$ cat src/rtl/tick_period_monitor.sv
// tick_period_monitor
// Watches the one-cycle tick from the upstream periodic generator and
// measures the interval between consecutive ticks. It locks after LOCK
// in-tolerance intervals in a row. It reports early and late ticks with
// one-cycle pulses, and once locked any deviation latches a sticky fault
// that only clr releases. The tick and error counters are exposed so
// that benches can observe them.
module tick_period_monitor #(
   parameter int PERIOD = 1251,  // nominal tick-to-tick interval in cycles
   parameter int TOL    = 0,     // allowed deviation, either direction
   parameter int LOCK   = 4,     // consecutive good intervals for lock (1..15)
   parameter int CBITS  = 12,    // gap counter width, 2^CBITS-1 >= PERIOD+TOL
   parameter int TCW    = 16     // tick_cnt width
) (
   input  logic             clk,
   input  logic             rst,       // asynchronous, active-low
   input  logic             tick,
   input  logic             clr,
   output logic             locked,
   output logic             fault,
   output logic             good,
   output logic             early,
   output logic             late,
   output logic [1:0]       state,
   output logic [TCW-1:0]   tick_cnt,
   output logic [7:0]       err_cnt
);

   typedef enum logic [1:0] {
      ST_SEEK   = 2'd0,
      ST_ACQ    = 2'd1,
      ST_LOCKED = 2'd2,
      ST_FAULT  = 2'd3
   } state_e;

   // Interval limits are one bit wider than the gap counter so that gap+1
   // never overflows when it is compared against them.
   localparam logic [CBITS:0]   LO_LIM   = (CBITS+1)'(PERIOD - TOL);
   localparam logic [CBITS:0]   HI_LIM   = (CBITS+1)'(PERIOD + TOL);
   localparam logic [CBITS:0]   INT_ONE  = (CBITS+1)'(1);
   localparam logic [CBITS-1:0] GAP_ZERO = {CBITS{1'b0}};
   localparam logic [CBITS-1:0] GAP_ONE  = CBITS'(1);
   localparam logic [CBITS-1:0] GAP_MAX  = {CBITS{1'b1}};
   localparam logic [3:0]       LOCK_RUN = 4'(LOCK);
   localparam logic [TCW-1:0]   TCNT_ONE = TCW'(1);

   state_e           state_q, state_d;
   logic [CBITS-1:0] gap_q, gap_d;
   logic [3:0]       run_q, run_d;
   logic             late_armed_q, late_armed_d;
   logic             locked_q, locked_d;
   logic             fault_q, fault_d;
   logic             good_q, good_d;
   logic             early_q, early_d;
   logic             late_q, late_d;
   logic [TCW-1:0]   tick_cnt_q, tick_cnt_d;
   logic [7:0]       err_cnt_q, err_cnt_d;

   logic [CBITS:0]   interval_s;
   logic             ref_valid_s;
   logic             classify_s;
   logic             good_s;
   logic             early_s;
   logic             late_s;

   // Classify the current cycle: good/early on a referenced tick, late on a missing tick
   always_comb begin
      interval_s  = {1'b0, gap_q} + INT_ONE;
      ref_valid_s = (state_q == ST_ACQ) || (state_q == ST_LOCKED);
      // A tick following a late event has no usable reference; it only re-arms.
      classify_s  = tick && ref_valid_s && late_armed_q;
      good_s      = classify_s && (interval_s >= LO_LIM) && (interval_s <= HI_LIM);
      early_s     = classify_s && (interval_s < LO_LIM);
      // A tick in the timeout cycle wins over the late condition.
      late_s      = ref_valid_s && late_armed_q && !tick && (interval_s == HI_LIM);
   end

   // Gap counter, late arming and the tick/error counters
   always_comb begin
      gap_d        = gap_q;
      late_armed_d = late_armed_q;
      tick_cnt_d   = tick_cnt_q;
      err_cnt_d    = err_cnt_q;

      if (tick) begin
         gap_d = GAP_ZERO;
      end else if (gap_q == GAP_MAX) begin
         gap_d = gap_q;
      end else begin
         gap_d = gap_q + GAP_ONE;
      end

      if (tick) begin
         late_armed_d = 1'b1;
      end else if (late_s) begin
         late_armed_d = 1'b0;
      end else begin
         late_armed_d = late_armed_q;
      end

      if (tick) begin
         tick_cnt_d = tick_cnt_q + TCNT_ONE;
      end else begin
         tick_cnt_d = tick_cnt_q;
      end

      if ((early_s || late_s) && (err_cnt_q != 8'hFF)) begin
         err_cnt_d = err_cnt_q + 8'd1;
      end else begin
         err_cnt_d = err_cnt_q;
      end
   end

   // Lock FSM next state, good-run counter and registered status outputs
   always_comb begin
      state_d = state_q;
      run_d   = run_q;

      case (state_q)
         ST_SEEK: begin
            if (tick) begin
               state_d = ST_ACQ;
               run_d   = 4'd0;
            end else begin
               state_d = ST_SEEK;
            end
         end
         ST_ACQ: begin
            if (good_s) begin
               run_d = run_q + 4'd1;
               if ((run_q + 4'd1) == LOCK_RUN) begin
                  state_d = ST_LOCKED;
               end else begin
                  state_d = ST_ACQ;
               end
            end else if (early_s) begin
               // The early tick becomes the new reference.
               run_d   = 4'd0;
               state_d = ST_ACQ;
            end else if (late_s) begin
               run_d   = 4'd0;
               state_d = ST_SEEK;
            end else begin
               state_d = ST_ACQ;
            end
         end
         ST_LOCKED: begin
            if (early_s || late_s) begin
               state_d = ST_FAULT;
            end else begin
               state_d = ST_LOCKED;
            end
         end
         ST_FAULT: begin
            if (clr) begin
               run_d = 4'd0;
               // A tick coincident with clr is taken as the new reference.
               if (tick) begin
                  state_d = ST_ACQ;
               end else begin
                  state_d = ST_SEEK;
               end
            end else begin
               state_d = ST_FAULT;
            end
         end
         default: begin
            state_d = ST_SEEK;
            run_d   = 4'd0;
         end
      endcase

      locked_d = (state_d == ST_LOCKED);
      fault_d  = (state_d == ST_FAULT);
      good_d   = good_s;
      early_d  = early_s;
      late_d   = late_s;
   end

   // State and output registers, cleared asynchronously by rst
   always_ff @(posedge clk or negedge rst) begin
      if (!rst) begin
         state_q      <= ST_SEEK;
         gap_q        <= GAP_ZERO;
         run_q        <= 4'd0;
         late_armed_q <= 1'b0;
         locked_q     <= 1'b0;
         fault_q      <= 1'b0;
         good_q       <= 1'b0;
         early_q      <= 1'b0;
         late_q       <= 1'b0;
         tick_cnt_q   <= {TCW{1'b0}};
         err_cnt_q    <= 8'd0;
      end else begin
         state_q      <= state_d;
         gap_q        <= gap_d;
         run_q        <= run_d;
         late_armed_q <= late_armed_d;
         locked_q     <= locked_d;
         fault_q      <= fault_d;
         good_q       <= good_d;
         early_q      <= early_d;
         late_q       <= late_d;
         tick_cnt_q   <= tick_cnt_d;
         err_cnt_q    <= err_cnt_d;
      end
   end

   assign locked   = locked_q;
   assign fault    = fault_q;
   assign good     = good_q;
   assign early    = early_q;
   assign late     = late_q;
   assign state    = state_q;
   assign tick_cnt = tick_cnt_q;
   assign err_cnt  = err_cnt_q;

endmodule
$ cat config.mk
export PLATFORM = ihp-sg13g2
export DESIGN_NAME = tick_period_monitor
export DESIGN_NICKNAME = d
export VERILOG_FILES = /design/src/rtl/tick_period_monitor.sv
export SDC_FILE = /design/constraint.sdc
export NUM_CORES = 1
export LEC_CHECK = 0
export BUFFER_PORTS_ARGS = -buffer_cell sg13g2_buf_1
export CORE_ASPECT_RATIO = 1.1
export CORE_MARGIN = 20
export CORE_UTILIZATION = 41
export CTS_CLUSTER_SIZE = 7
export DETAILED_ROUTE_END_ITERATION = 10
export GPL_TIMING_DRIVEN = 1
export MAX_ROUTING_LAYER = Metal4
export RECOVER_POWER = 25
export SETUP_SLACK_MARGIN = 0.5
export SLEW_MARGIN = 20
export SYNTH_ARGS = -nofsm -noshare
export SYNTH_HDL_FRONTEND = slang
export SYNTH_SLANG_ARGS = --single-unit
$ cat constraint.sdc
create_clock -name clk -period 4.1 [get_ports clk]
set_input_delay 0.615 -clock clk [delete_from_list [all_inputs] [get_ports clk]]
set_output_delay 0.615 -clock clk [all_outputs]
set_load 0.01 [all_outputs]
$ cat ihp-sg13g2_excerpts/config.mk
# Excerpt of ihp-sg13g2/config.mk
# A value set with ?= is a default, which the design's own settings replace.
export DONT_USE_CELLS += \
sg13g2_lgcp_1 \
sg13g2_sighold \
sg13g2_slgcp_1 \
sg13g2_dfrbp_2
export IO_PLACER_V ?= Metal2
export IO_PLACER_H ?= Metal3
export MIN_ROUTING_LAYER    ?= Metal2
export MAX_ROUTING_LAYER    ?= Metal5
$ cat ihp-sg13g2_excerpts/tech.lef
# Excerpt of ihp-sg13g2/lef/sg13g2_tech.lef
LAYER Metal1
  TYPE ROUTING ;
  DIRECTION HORIZONTAL ;
  PITCH 0.42 ;
  WIDTH 0.16 ;
END Metal1
LAYER Metal2
  TYPE ROUTING ;
  DIRECTION VERTICAL ;
  PITCH 0.48 ;
  WIDTH 0.20 ;
END Metal2
LAYER Metal3
  TYPE ROUTING ;
  DIRECTION HORIZONTAL ;
  PITCH 0.42 ;
  WIDTH 0.20 ;
END Metal3
LAYER Metal4
  TYPE ROUTING ;
  DIRECTION VERTICAL ;
  PITCH 0.48 ;
  WIDTH 0.20 ;
END Metal4
LAYER Metal5
  TYPE ROUTING ;
  DIRECTION HORIZONTAL ;
  PITCH 0.42 ;
  WIDTH 0.20 ;
END Metal5
# Excerpt of ihp-sg13g2/lef/sg13g2_stdcell.lef
SITE CoreSite
  CLASS CORE ;
  SIZE 0.48 BY 3.78 ;
END CoreSite
$ cat ihp-sg13g2_excerpts/setRC.tcl
# Excerpt of ihp-sg13g2/setRC.tcl
# kohm/um and pF/um, for estimates until the routed wires are extracted.
set_layer_rc -layer Metal2 -resistance 2.53519E-03 -capacitance 1.69121E-04
set_layer_rc -layer Metal3 -resistance 1.54329E-03 -capacitance 1.82832E-04
set_layer_rc -layer Metal4 -resistance 6.31424E-04 -capacitance 1.66454E-04
set_layer_rc -layer Metal5 -resistance 6.84051E-04 -capacitance 8.57431E-05
set_wire_rc -signal -resistance 2.07259E-03 -capacitance 1.73072E-04
set_wire_rc -clock -resistance 2.48603E-03 -capacitance 1.44812E-04
$ cat ihp-sg13g2_excerpts/cells.lib
/* An excerpt, not the whole library; the values are those that the flow read. Cells: for some kinds
   of gate, the type with the most instances after synthesis of the first run. It also covers part
   of the worst setup path after layout of the first run. Delay tables are given for some arcs of
   that path, cut to the rows and columns near its slews and loads. Of an arc's conditions, only
   those that set its delay on the path are kept. The other tables are samples, cut to their first
   index points. Everything else is left out. */
/* ihp-sg13g2/lib/sg13g2_stdcell_typ_1p20V_25C.lib */
library (sg13g2_stdcell_typ_1p20V_25C) {
  delay_model : table_lookup;
  capacitive_load_unit (1,pf);
  leakage_power_unit : "1pW";
  time_unit : "1ns";
  voltage_unit : "1V";
  input_threshold_pct_fall : 50;
  input_threshold_pct_rise : 50;
  nom_temperature : 25;
  nom_voltage : 1.2;
  output_threshold_pct_fall : 50;
  output_threshold_pct_rise : 50;
  slew_lower_threshold_pct_fall : 20;
  slew_lower_threshold_pct_rise : 20;
  slew_upper_threshold_pct_fall : 80;
  slew_upper_threshold_pct_rise : 80;
  operating_conditions (sg13g2_stdcell_typ_1p20V_25C) {
    process : 1;
    temperature : 25;
    voltage : 1.2;
  }
  power_lut_template (POWER_7x7ds1) {
    variable_1 : input_transition_time;
    variable_2 : total_output_net_capacitance;
  }
  lu_table_template (TIMING_DELAY_7x7ds1) {
    variable_1 : input_net_transition;
    variable_2 : total_output_net_capacitance;
  }
  power_lut_template (passive_POWER_7x1ds1) {
    variable_1 : input_transition_time;
  }
  cell (sg13g2_buf_1) {
    area : 7.2576;
    pin (X) {
      direction : "output";
      function : "A";
      timing () {
        related_pin : "A";
        timing_sense : positive_unate;
        timing_type : combinational;
        cell_fall (TIMING_DELAY_7x7ds1) {
          index_1 ("0.0186, 0.0966, 0.174");
          index_2 ("0.001, 0.0234, 0.039");
          values ( \
            "0.0526983, 0.107891, 0.142774", \
            "0.0854813, 0.142136, 0.177085", \
            "0.105421, 0.163464, 0.198522" \
          );
        }
      }
    }
    pin (A) {
      direction : "input";
      capacitance : 0.00226339;
    }
  }
  cell (sg13g2_dfrbpq_1) {
    area : 48.9888;
    cell_leakage_power : 510.516;
    pin (Q) {
      direction : "output";
      function : "IQ";
    }
    pin (CLK) {
      direction : "input";
      capacitance : 0.00276968;
      internal_power () {
        rise_power (passive_POWER_7x1ds1) {
          index_1 ("0.0186, 0.0966");
          values ( \
            "0.0110468, 0.0106605" \
          );
        }
      }
    }
    pin (D) {
      direction : "input";
      capacitance : 0.00141962;
    }
    pin (RESET_B) {
      direction : "input";
      capacitance : 0.00508666;
    }
    ff (IQ,IQN) {
      clear : "RESET_B'";
      clocked_on : "CLK";
      next_state : "D";
    }
  }
  cell (sg13g2_nand3_1) {
    area : 9.072;
    cell_leakage_power : 87.1848;
    pin (Y) {
      direction : "output";
      function : "!(A*B*C)";
      timing () {
        related_pin : "C";
        timing_sense : negative_unate;
        timing_type : combinational;
        cell_fall (TIMING_DELAY_7x7ds1) {
          index_1 ("0.0966, 0.174, 0.3294");
          index_2 ("0.001, 0.0234");
          values ( \
            "0.0828929, 0.223763", \
            "0.099889, 0.250183", \
            "0.123249, 0.295429" \
          );
        }
      }
    }
    pin (A) {
      direction : "input";
      capacitance : 0.00287977;
    }
    pin (B) {
      direction : "input";
      capacitance : 0.00300949;
    }
    pin (C) {
      direction : "input";
      capacitance : 0.00297917;
    }
  }
  cell (sg13g2_nand4_1) {
    area : 10.8864;
    pin (Y) {
      direction : "output";
      function : "!(A*B*C*D)";
      timing () {
        related_pin : "B";
        timing_sense : negative_unate;
        timing_type : combinational;
        cell_fall (TIMING_DELAY_7x7ds1) {
          index_1 ("0.0186, 0.0966");
          index_2 ("0.001, 0.0234, 0.039");
          values ( \
            "0.0712232, 0.249198, 0.371532", \
            "0.0971045, 0.281225, 0.404159" \
          );
        }
      }
    }
    pin (A) {
      direction : "input";
      capacitance : 0.00287103;
    }
    pin (B) {
      direction : "input";
      capacitance : 0.00301034;
    }
    pin (C) {
      direction : "input";
      capacitance : 0.00302907;
    }
    pin (D) {
      direction : "input";
      capacitance : 0.00299934;
    }
  }
  cell (sg13g2_nor3_1) {
    area : 9.072;
    pin (Y) {
      direction : "output";
      function : "!(A+B+C)";
      timing () {
        related_pin : "A";
        timing_sense : negative_unate;
        timing_type : combinational;
        cell_rise (TIMING_DELAY_7x7ds1) {
          index_1 ("0.0186, 0.0966, 0.174, 0.3294");
          index_2 ("0.001, 0.0234, 0.039");
          values ( \
            "0.0767666, 0.275602, 0.412142", \
            "0.10234, 0.302984, 0.439952", \
            "0.117871, 0.324683, 0.461865", \
            "0.138629, 0.36402, 0.503558" \
          );
        }
      }
    }
    pin (A) {
      direction : "input";
      capacitance : 0.00301098;
    }
    pin (B) {
      direction : "input";
      capacitance : 0.00302226;
    }
    pin (C) {
      direction : "input";
      capacitance : 0.00289876;
    }
  }
  cell (sg13g2_o21ai_1) {
    area : 9.072;
    pin (Y) {
      direction : "output";
      function : "!((A1+A2)*B1)";
      timing () {
        related_pin : "A2";
        timing_sense : negative_unate;
        timing_type : combinational;
        cell_rise (TIMING_DELAY_7x7ds1) {
          index_1 ("0.0186, 0.0966");
          index_2 ("0.0234, 0.039, 0.0648");
          values ( \
            "0.216364, 0.323736, 0.501108", \
            "0.251992, 0.359716, 0.537206" \
          );
        }
      }
    }
    pin (A1) {
      direction : "input";
      capacitance : 0.00337155;
    }
    pin (A2) {
      direction : "input";
      capacitance : 0.0033406;
    }
    pin (B1) {
      direction : "input";
      capacitance : 0.00320963;
    }
  }
  cell (sg13g2_xnor2_1) {
    area : 14.5152;
    cell_leakage_power : 194.767;
    pin (Y) {
      direction : "output";
      function : "!(A^B)";
      timing () {
        related_pin : "B";
        timing_sense : positive_unate;
        timing_type : combinational;
        when : "A";
        cell_fall (TIMING_DELAY_7x7ds1) {
          index_1 ("0.0186, 0.0966");
          index_2 ("0.001, 0.0234, 0.039");
          values ( \
            "0.0719399, 0.16319, 0.226812", \
            "0.103958, 0.197621, 0.261463" \
          );
        }
      }
      internal_power () {
        related_pin : "B";
        rise_power (POWER_7x7ds1) {
          index_1 ("0.0186, 0.0966");
          index_2 ("0.001, 0.0234, 0.039");
          values ( \
            "0.00795466, 0.0079216, 0.00774113", \
            "0.00761747, 0.00777512, 0.00773681" \
          );
        }
      }
    }
    pin (A) {
      direction : "input";
      capacitance : 0.00562179;
    }
    pin (B) {
      direction : "input";
      capacitance : 0.00508831;
    }
  }
}
# Word level (Yosys, flattened, before mapping)
# Index checks and enable logic that the tools add are counted.
# word_totals
reg_bits,48
latch_bits,0
ramBits,0
rom_bits,0
input_bits,4
out_inout_bits,31
wordCells,66
memories,0
# classes
n_addsub,5
multipliers,0
n_div,0
magnitude_cmp,3
n_eq_ne,13
shift,0
n_mux,18
bitwise_logic,0
n_reduce_logical,16
# ops
op,count
12-bit 2-to-1 mux,2
4-bit 2-to-1 mux,5
16-bit by 1-bit adder with 16-bit output (second input constant),1
12-bit by 1-bit adder with 13-bit output (second input constant),1
13-bit by 11-bit equality test with 1-bit output (second input constant),1
13-bit by 11-bit greater-or-equal comparator with 1-bit output (second input constant),1
13-bit by 11-bit less-or-equal comparator with 1-bit output (second input constant),1
13-bit by 11-bit less-than comparator with 1-bit output (second input constant),1
12-bit by 1-bit adder with 12-bit output (second input constant),1
12-bit equality test (second input constant),1
4-bit case mux with 3 select lines,1
1-bit logical AND,9
8-bit by 1-bit adder with 8-bit output (second input constant),1
2-bit equality test (second input constant),4
8-bit inequality test (second input constant),1
2-bit case mux with 4 select lines,1
1-bit 2-to-1 mux,6
2-bit 2-to-1 mux,3
2-bit inequality test (second input constant),3
4-bit by 1-bit adder with 4-bit output (second input constant),1
4-bit by 3-bit equality test with 1-bit output (second input constant),1
4-bit inequality test (second input constant),1
4-bit AND reduction,1
3-bit nonzero test,1
other kinds (5),6

# Logic depth before layout (Yosys ltp)
# Gate-level depths: netlist of the first run.
# depth
ltp_word,10
ltp_mapped,8
mapped_depth_nobuf,6

# Worst setup path after synthesis of the first run
# No wires, ideal clock.
# synth_timing
path_type,input -> register
from,input port tick
to,register tick_cnt_q[13] (netlist: tick_cnt[13])
setup_ns,0.123
t_arrival_ns,1.519
required_time_ns,3.977
path_slack_ns,2.458
path_stages,7
path_buffers,1
cell_sequence,and4_1 and3_1 and2_1 and2_1 buf_1 nand4_1 xnor2_1
# synth_rtl
item,line_no,text
"start, declared",17,"input logic tick,"
"end signal, assigned",192,tick_cnt_q <= {TCW{1'b0}};
"end signal, assigned",204,tick_cnt_q <= tick_cnt_d;
"end, declared",56,"logic [TCW-1:0] tick_cnt_q, tick_cnt_d;"

# Worst setup path after layout of the first run
# layout_timing
from,input port tick
to,register err_cnt_q[2] (netlist: err_cnt[2])
# layout_via
elab_chain_cells,5
elab_cells_between_ends,8
cone_classes,reduce/logical (8)
# layout_rtl
item,line_no,text
1-bit logical AND or 1-bit logical NOT (tied branches),"71, 75",
"1-bit logical AND, on equally long branches","71, 75",
"1-bit logical AND, on equally long branches","73, 75",
1-bit logical OR *,107,if ((early_s || late_s) && (err_cnt_q != 8'hFF)) begin
1-bit logical AND *,107,
"end signal, assigned",205,err_cnt_q <= err_cnt_d;
"end, declared",57,"logic [7:0] err_cnt_q, err_cnt_d;"
# Mark *: on every way between the ends. The rest lies on a longest branch, timed or not.
# A chain may end at the register's enable or synchronous reset.

# Cells and area after synthesis of the first run, for the excerpt's cell types
# synth_cell_usage
cell_type,count,area_um2
dfrbpq_1,48,2351.5
xnor2_1,19,275.8
nand3_1,15,136.1
nand4_1,11,119.8
nor3_1,8,72.6
o21ai_1,7,63.5
buf_1,4,29.0
types not in the excerpt (20),107,1106.7
all cells,219,4154.9

# Worst setup path after layout of the first run, arc by arc
# With extracted wires. A load is pins plus wire; the timer also models wire resistance, so a delay can differ from the table's value at that load.
# layout_launch
path_type,input -> register
port_arrival_ns,0.6150
# layout_path_arcs
cell_type,arc,edges,input_wire_delay_ns,input_transition_ns,load_cap_pF,arc_delay_ns,out_arrival_ns
buf_1,A->X,fall->fall,0.0000,0.0001,0.0062,0.0575,0.6726
buf_1,A->X,fall->fall,0.0000,0.0278,0.0366,0.1411,0.8137
buf_1,A->X,fall->fall,0.0008,0.1186,0.0304,0.1638,0.9783
nor3_1,A->Y,fall->rise,0.0003,0.1005,0.0038,0.1283,1.1069
nand4_1,B->Y,rise->fall,0.0000,0.0914,0.0043,0.1226,1.2295
o21ai_1,A2->Y,fall->rise,0.0000,0.0900,0.0240,0.2528,1.4823
nand3_1,C->Y,rise->fall,0.0003,0.2616,0.0057,0.1473,1.6299
xnor2_1,B->Y,fall->fall,0.0000,0.0892,0.0019,0.1046,1.7346
# layout_path_end
t_arrival_ns,1.7346
required_time_ns,4.2081
path_slack_ns,2.4735

==> results of run 1 <==
[worst register-to-register path, stage by stage (launching register included)]
cell and delay (ns):
dfrbpq_1 0.25, and4_1 0.22, and2_1 0.18, xnor2_1 0.26
o21ai_1 0.13, a221oi_1 0.29, a21o_1 0.18
[synthesized netlist by cell type]
library cell   n
dfrbpq_1      48
xnor2_1       19
nand2_1       15
nand3_1       15
a21oi_1       14
and2_1        11
nand4_1       11
xor2_1        11
a21o_1         9
inv_1          9
nor3_1         8
and4_1         7
o21ai_1        7
nor2_1         6
buf_1          4
nand2b_1       4
nor2b_1        4
a221oi_1       3
and3_1         2
buf_2          2
mux2_1         2
or2_1          2
or4_1          2
a22oi_1        1
buf_8          1
nand3b_1       1
or3_1          1
[worst max path at each step]
stage,from,endpoint,slack (ns),depth (start not counted)
after floorplan,tick,tick_cnt[13],2.46,7
final,tick,err_cnt[2],2.47,8
after global routing,gap_q[0],run_q[0],2.36,6
after global placement,tick,err_cnt[2],2.29,8
after CTS,tick,err_cnt[2],2.48,8
after detailed placement,tick,err_cnt[5],2.23,8
[power by group]
part | internal (mW) | total [mW] | switching [mW]
Combinational | 0.0632 | 0.137 | 0.0736
Clock | 0.0806 | 0.174 | 0.0927
Sequential | 0.725 | 0.774 | 0.0493
Total | 0.869 | 1.08 | 0.216
[layout make-up]
type | instances | share of cell area
Clock buffer | 9 | 0.0288
Inverter | 9 | 0.0108
Multi-Input combinational cell | 155 | 0.371
Sequential cell | 48 | 0.518
Timing Repair Buffer | 45 | 0.0719
[sequential cells by signal (all words and copies together), names as in the netlist]
register and count:
fault 1, early 1, good 1, late_armed_q 1, state 2, locked 1, run_q 4, err_cnt 8
tick_cnt 16, late 1, gap_q 12
[through the flow]
stage,power [mW],hold WS [ns]
after CTS,1.10,0.283
final,1.08,0.279
after global routing,1.13,0.300
after floorplan,0.855,0.271
after global placement,0.922,0.273
after detailed placement,0.924,0.271
[cell families (layout without fill, tap and decap cells)]
family                 after synthesis  after routing
buffers and inverters               16             63
AND/OR/NAND/NOR                     89             89
flip-flops                          48             48
XOR/XNOR                            30             30
AO/OA/AOI/OAI                       34             34
multiplexers                         2              2
[layer usage]
metal   vias up  routed length [um]  global-route usage
Metal4        0                  97                   0
Metal3       24                2760              0.0702
Metal1      900                   -                   -
Metal5        -                   0                   -
Metal2      752                3510               0.116
==> results.cfg, run 1 <==
[die]
coreArea_um2 = 9750
die_h_um = 146
ios = 35
die_w_um = 136
row_count = 27
start_util = 0.426
nWellTaps = 0
dieArea_um2 = 19800

[critical_path]
slowest_stage = o21ai_1
path_buf_inv = 3
crit_type = in2reg
cp_max_fo = 8
max_stage_delay_ns = 0.25
path_common_cell = buf_1
path_delay_family = simple AND/OR/NAND/NOR gates
reg2reg_depth = 6
regToRegSetupSlack_ns = 2.49
crit_arrival_ns = 1.73
r2r-end = run_q[3]
worst_setup_path_end_kind = flip-flop
crit_required_ns = 4.21
reg2reg_from = gap_q[0]
timing.critical_path.cells = buf_1, buf_1, buf_1, nor3_1, nand4_1, o21ai_1, nand3_1, xnor2_1
crit_path_start_kind = input pin

[routing]
drt_iter0_drc = 80
routedWlPerCell_um = 23.9
drcViolationCount = 0
ant_nets = 0
viasPerCell = 6.30
via_count = 1676
drt_wl_total_mm = 6.37
dr.pass1.iters = 4

[run_status]
outcome = complete, no violations

[cells_and_area]
diodes = 0
layout_commonest_cell = dfrbpq_1
layout_common_cells = dfrbpq_1 (48), buf_1 (45), xnor2_1 (19)
final_nets = 272
regArea_um2 = 2350
multi_input_area_um2 = 1680
area_growth_pct = 9.30
fillers = 579
finalInstanceArea_um2 = 4540
post-route-util = 0.466
drive_gt1_frac = 0.0338
finalNonFillerCells = 266

[timing]
tns_ns = 0
maxSlewViolCount = 0
final.period_utilization = 0.397
fmax_ghz = 0.615
worstMarginPinSlew_ns = 0.305
fin_skew_ns = 0.00443
timing.final.ws_setup_ns = 2.47
period_needed_ns = 1.63
finalHoldViolations = 0
drv_fanout = 0
rsz0062_at_grt = false
max-slew-margin-rel = 0.878
setup_viol = 0

[place]
port_buffers = 34
hpwl_mm = 4.87
dpl.cell_count = 257
dpl-instance-area_um2 = 4410
place.gp.congestion = 0.563
dp_slack_ns = 2.23

[power_and_ir_drop]
pwr_density_cell_nw_per_um2 = 239
p_leak_nw = 342
ir_drop_mv = 1.26

[global_routing]
grt_use_total = 0.0628
antenna_found_initial = 0
grt_max_degree = 9
overflow = 0
grt_pass1_wl_mm = 10.1
grt_pass1_vias = 1640

[clock_network]
cts.sinks = 48
clockRootBuffer = buf_4
htree_levels = 3
cts_buffers = 9
cts_tree = done
clk_pin_slew_ns = 0.04
cts-resized-gates = 0
clkLatencyLatePin_ns = 0.23
clk_path_buf_depth = 2
postCtsSetupBuffers = 0
postCtsHoldBufs = 0

[job]
maxCapViolations = 0

[synthesis]
synth_compound_area_frac = 0.0865
yosysTopAreaCell = dfrbpq_1
synth_xor_area_frac = 0.105
synth_comb_area_leader = simple AND/OR/NAND/NOR gates
synth-seq-cells = 48
yosysWarnings = 1
synth_area_um2 = 4150
synth_cell_types = 27
yosysSeqAreaShare = 0.566
syn-num-nets = 223
synth.avg_cell_area_um2 = 19.0
synth_top_area_frac = 0.566
synthSimpleGateAreaFrac = 0.205
ys_top_cells_by_area = dfrbpq_1 (57%), xnor2_1 (6.6%), xor2_1 (3.8%)
synthMuxAreaShare = 0.00873
syn_inst = 219

[min_path]
min_to = tick_cnt[15]
min_path_cells = 1
hp-class = reg2reg
holdCritStartpoint = tick_cnt[15]
(Power assumes the default switching activity.)
==> run 2, diff against run 1 <==
Clock period 4.1 ns to 1.6 ns, I/O delays scaled along.
==> results.cfg, run 2 (synthesis gave the netlist of run 1 again) <==
[run_status]
outcome = complete, no violations

[cells_and_area]
drive_gt1_frac = 0.191
fillers = 551
layout_commonest_cell = buf_1
final_nets = 329
finalNonFillerCells = 330
layout_common_cells = buf_1 (94), dfrbpq_1 (36), xnor2_1 (19)
finalInstanceArea_um2 = 5200
largest_register_ffs = 16
diodes = 0
area_growth_pct = 25.2

[critical_path]
crit_required_ns = 1.72
crit_path_start_kind = flip-flop
path_buf_inv = 2
cp_max_fo = 4
worst_setup_path_end_kind = flip-flop
timing.critical_path.cells = and4_1, and2_2, xnor2_1, buf_1, buf_2, or4_1, nand3_1, and2_1
max_stage_delay_ns = 0.21
crit_type = reg2reg
crit_arrival_ns = 1.40
slowest_stage = dfrbpq_2
path_delay_family = simple AND/OR/NAND/NOR gates

[timing]
finalHoldViolations = 0
drv_fanout = 0
rsz0062_at_grt = true
fmax_ghz = 0.781
maxSlewViolCount = 0
fin_skew_ns = 0.00394
final.period_utilization = 0.801
max-slew-margin-rel = 0.906
tns_ns = 0
period_needed_ns = 1.28
setup_viol = 0
timing.final.ws_setup_ns = 0.319
fin_hold_ws_ns = 0.270
worstMarginPinSlew_ns = 0.235

[place]
dp_slack_ns = 0.167
place.gp.congestion = 0.553
dpl.cell_count = 260
dpl-instance-area_um2 = 4470
port_buffers = 34
hpwl_mm = 5.03

[clock_network]
cts.sinks = 48
clk_pin_slew_ns = 0.05
clockRootBuffer = buf_4
cts_buffers = 9
clkLatencyLatePin_ns = 0.23
htree_levels = 3
postCtsHoldBufs = 0
clk_path_buf_depth = 2
cts_tree = done

[routing]
wl_metal3_mm = 3.06
drt_iter0_drc = 105
via_count = 1938
routedWlPerCell_um = 22.7
viasPerCell = 5.87
ant_nets = 0
dr_wl_metal4_um = 260
metal2_length_mm = 4.17
drt_wl_total_mm = 7.49
dr.pass1.iters = 4
drcViolationCount = 0

[power_and_ir_drop]
ir_drop_mv = 4.27
pwr_density_cell_nw_per_um2 = 574
p_leak_nw = 308

[die]
die_w_um = 136
coreArea_um2 = 9750
row_count = 27
nWellTaps = 0
ios = 35
die_h_um = 146
dieArea_um2 = 19800
start_util = 0.426

[global_routing]
grt_pass1_vias = 1924
grt_use_total = 0.0714
grt_use_metal4 = 0
overflow = 0
grtUsagemetal2 = 0.137
grt_pass1_wl_mm = 11.6
antenna_found_initial = 0
grt_max_degree = 9
grt.busiest_layer = Metal2
grtUsagemetal3 = 0.0759

[min_path]
hp-class = in2reg

[job]
maxCapViolations = 0
[run 2: changes by cell type in the layout (fill, tap and decap cells not counted), sizes merged]
cell	before	now
buf	54	118
[run 2: worst paths after layout]
path	to	slack, ns	cells past startpoint	from
hold / removal	gap_q[5]	0.27	2	tick
max in group asynchronous	tick_cnt[10]	0.76	3	rst
hold reg to reg	tick_cnt[15]	0.29	1	tick_cnt[15]
setup reg to reg	fault	0.32	8	gap_q[3]
min in group asynchronous	err_cnt[6]	0.33	1	rst
setup / recovery	fault	0.32	8	gap_q[3]
[run 2: layer usage]
metal,part of all wire,up-vias
Metal3,0.41,45
Metal5,0,-
Metal4,0.035,0
Metal1,-,1025
Metal2,0.56,868
[run 2: layout make-up]
type                            count  area, um2  share of cell area
Multi-Input combinational cell    155       1800               0.346
Inverter                            9       49.0             0.00941
Clock buffer                       16        181              0.0349
Sequential cell                    48       2370               0.456
Timing Repair Buffer              102        802               0.154
[run 2: what timing repair did]
| action | 4_1_cts | 5_1_grt |
|---|---|---|
| gates resized for setup | 27 | 14 |
| setup endpoints to repair | 35 | 38 |
| pin swaps | 17 | 15 |
| setup buffers | 33 | 21 |
| cloned | 0 | 0 |
[run 2: report_power, final]
part,internal (mW),total [mW],switching [mW]
registers,1.87,1.98,0.112
clock network,0.256,0.517,0.261
logic,0.233,0.486,0.254
[run 2: per-stage QoR]
step / power [mW] / utilization
finish: 2.99 / 0.534
floorplan: 2.20 / -
detailed placement: 2.38 / 0.458
CTS: 2.95 / 0.512
global route: 3.12 / 0.534
global placement: 2.37 / 0.458
[run 2: worst register-to-register path, delay by kind of cell, from the launching register on]
| kind | cells | stage delay, ns |
|---|---|---|
| xor gates and xnor gates | 1 | 0.11 |
| and+or+nand+nor | 5 | 0.68 |
| DFF | 1 | 0.21 |
| buffers and inverters | 2 | 0.18 |
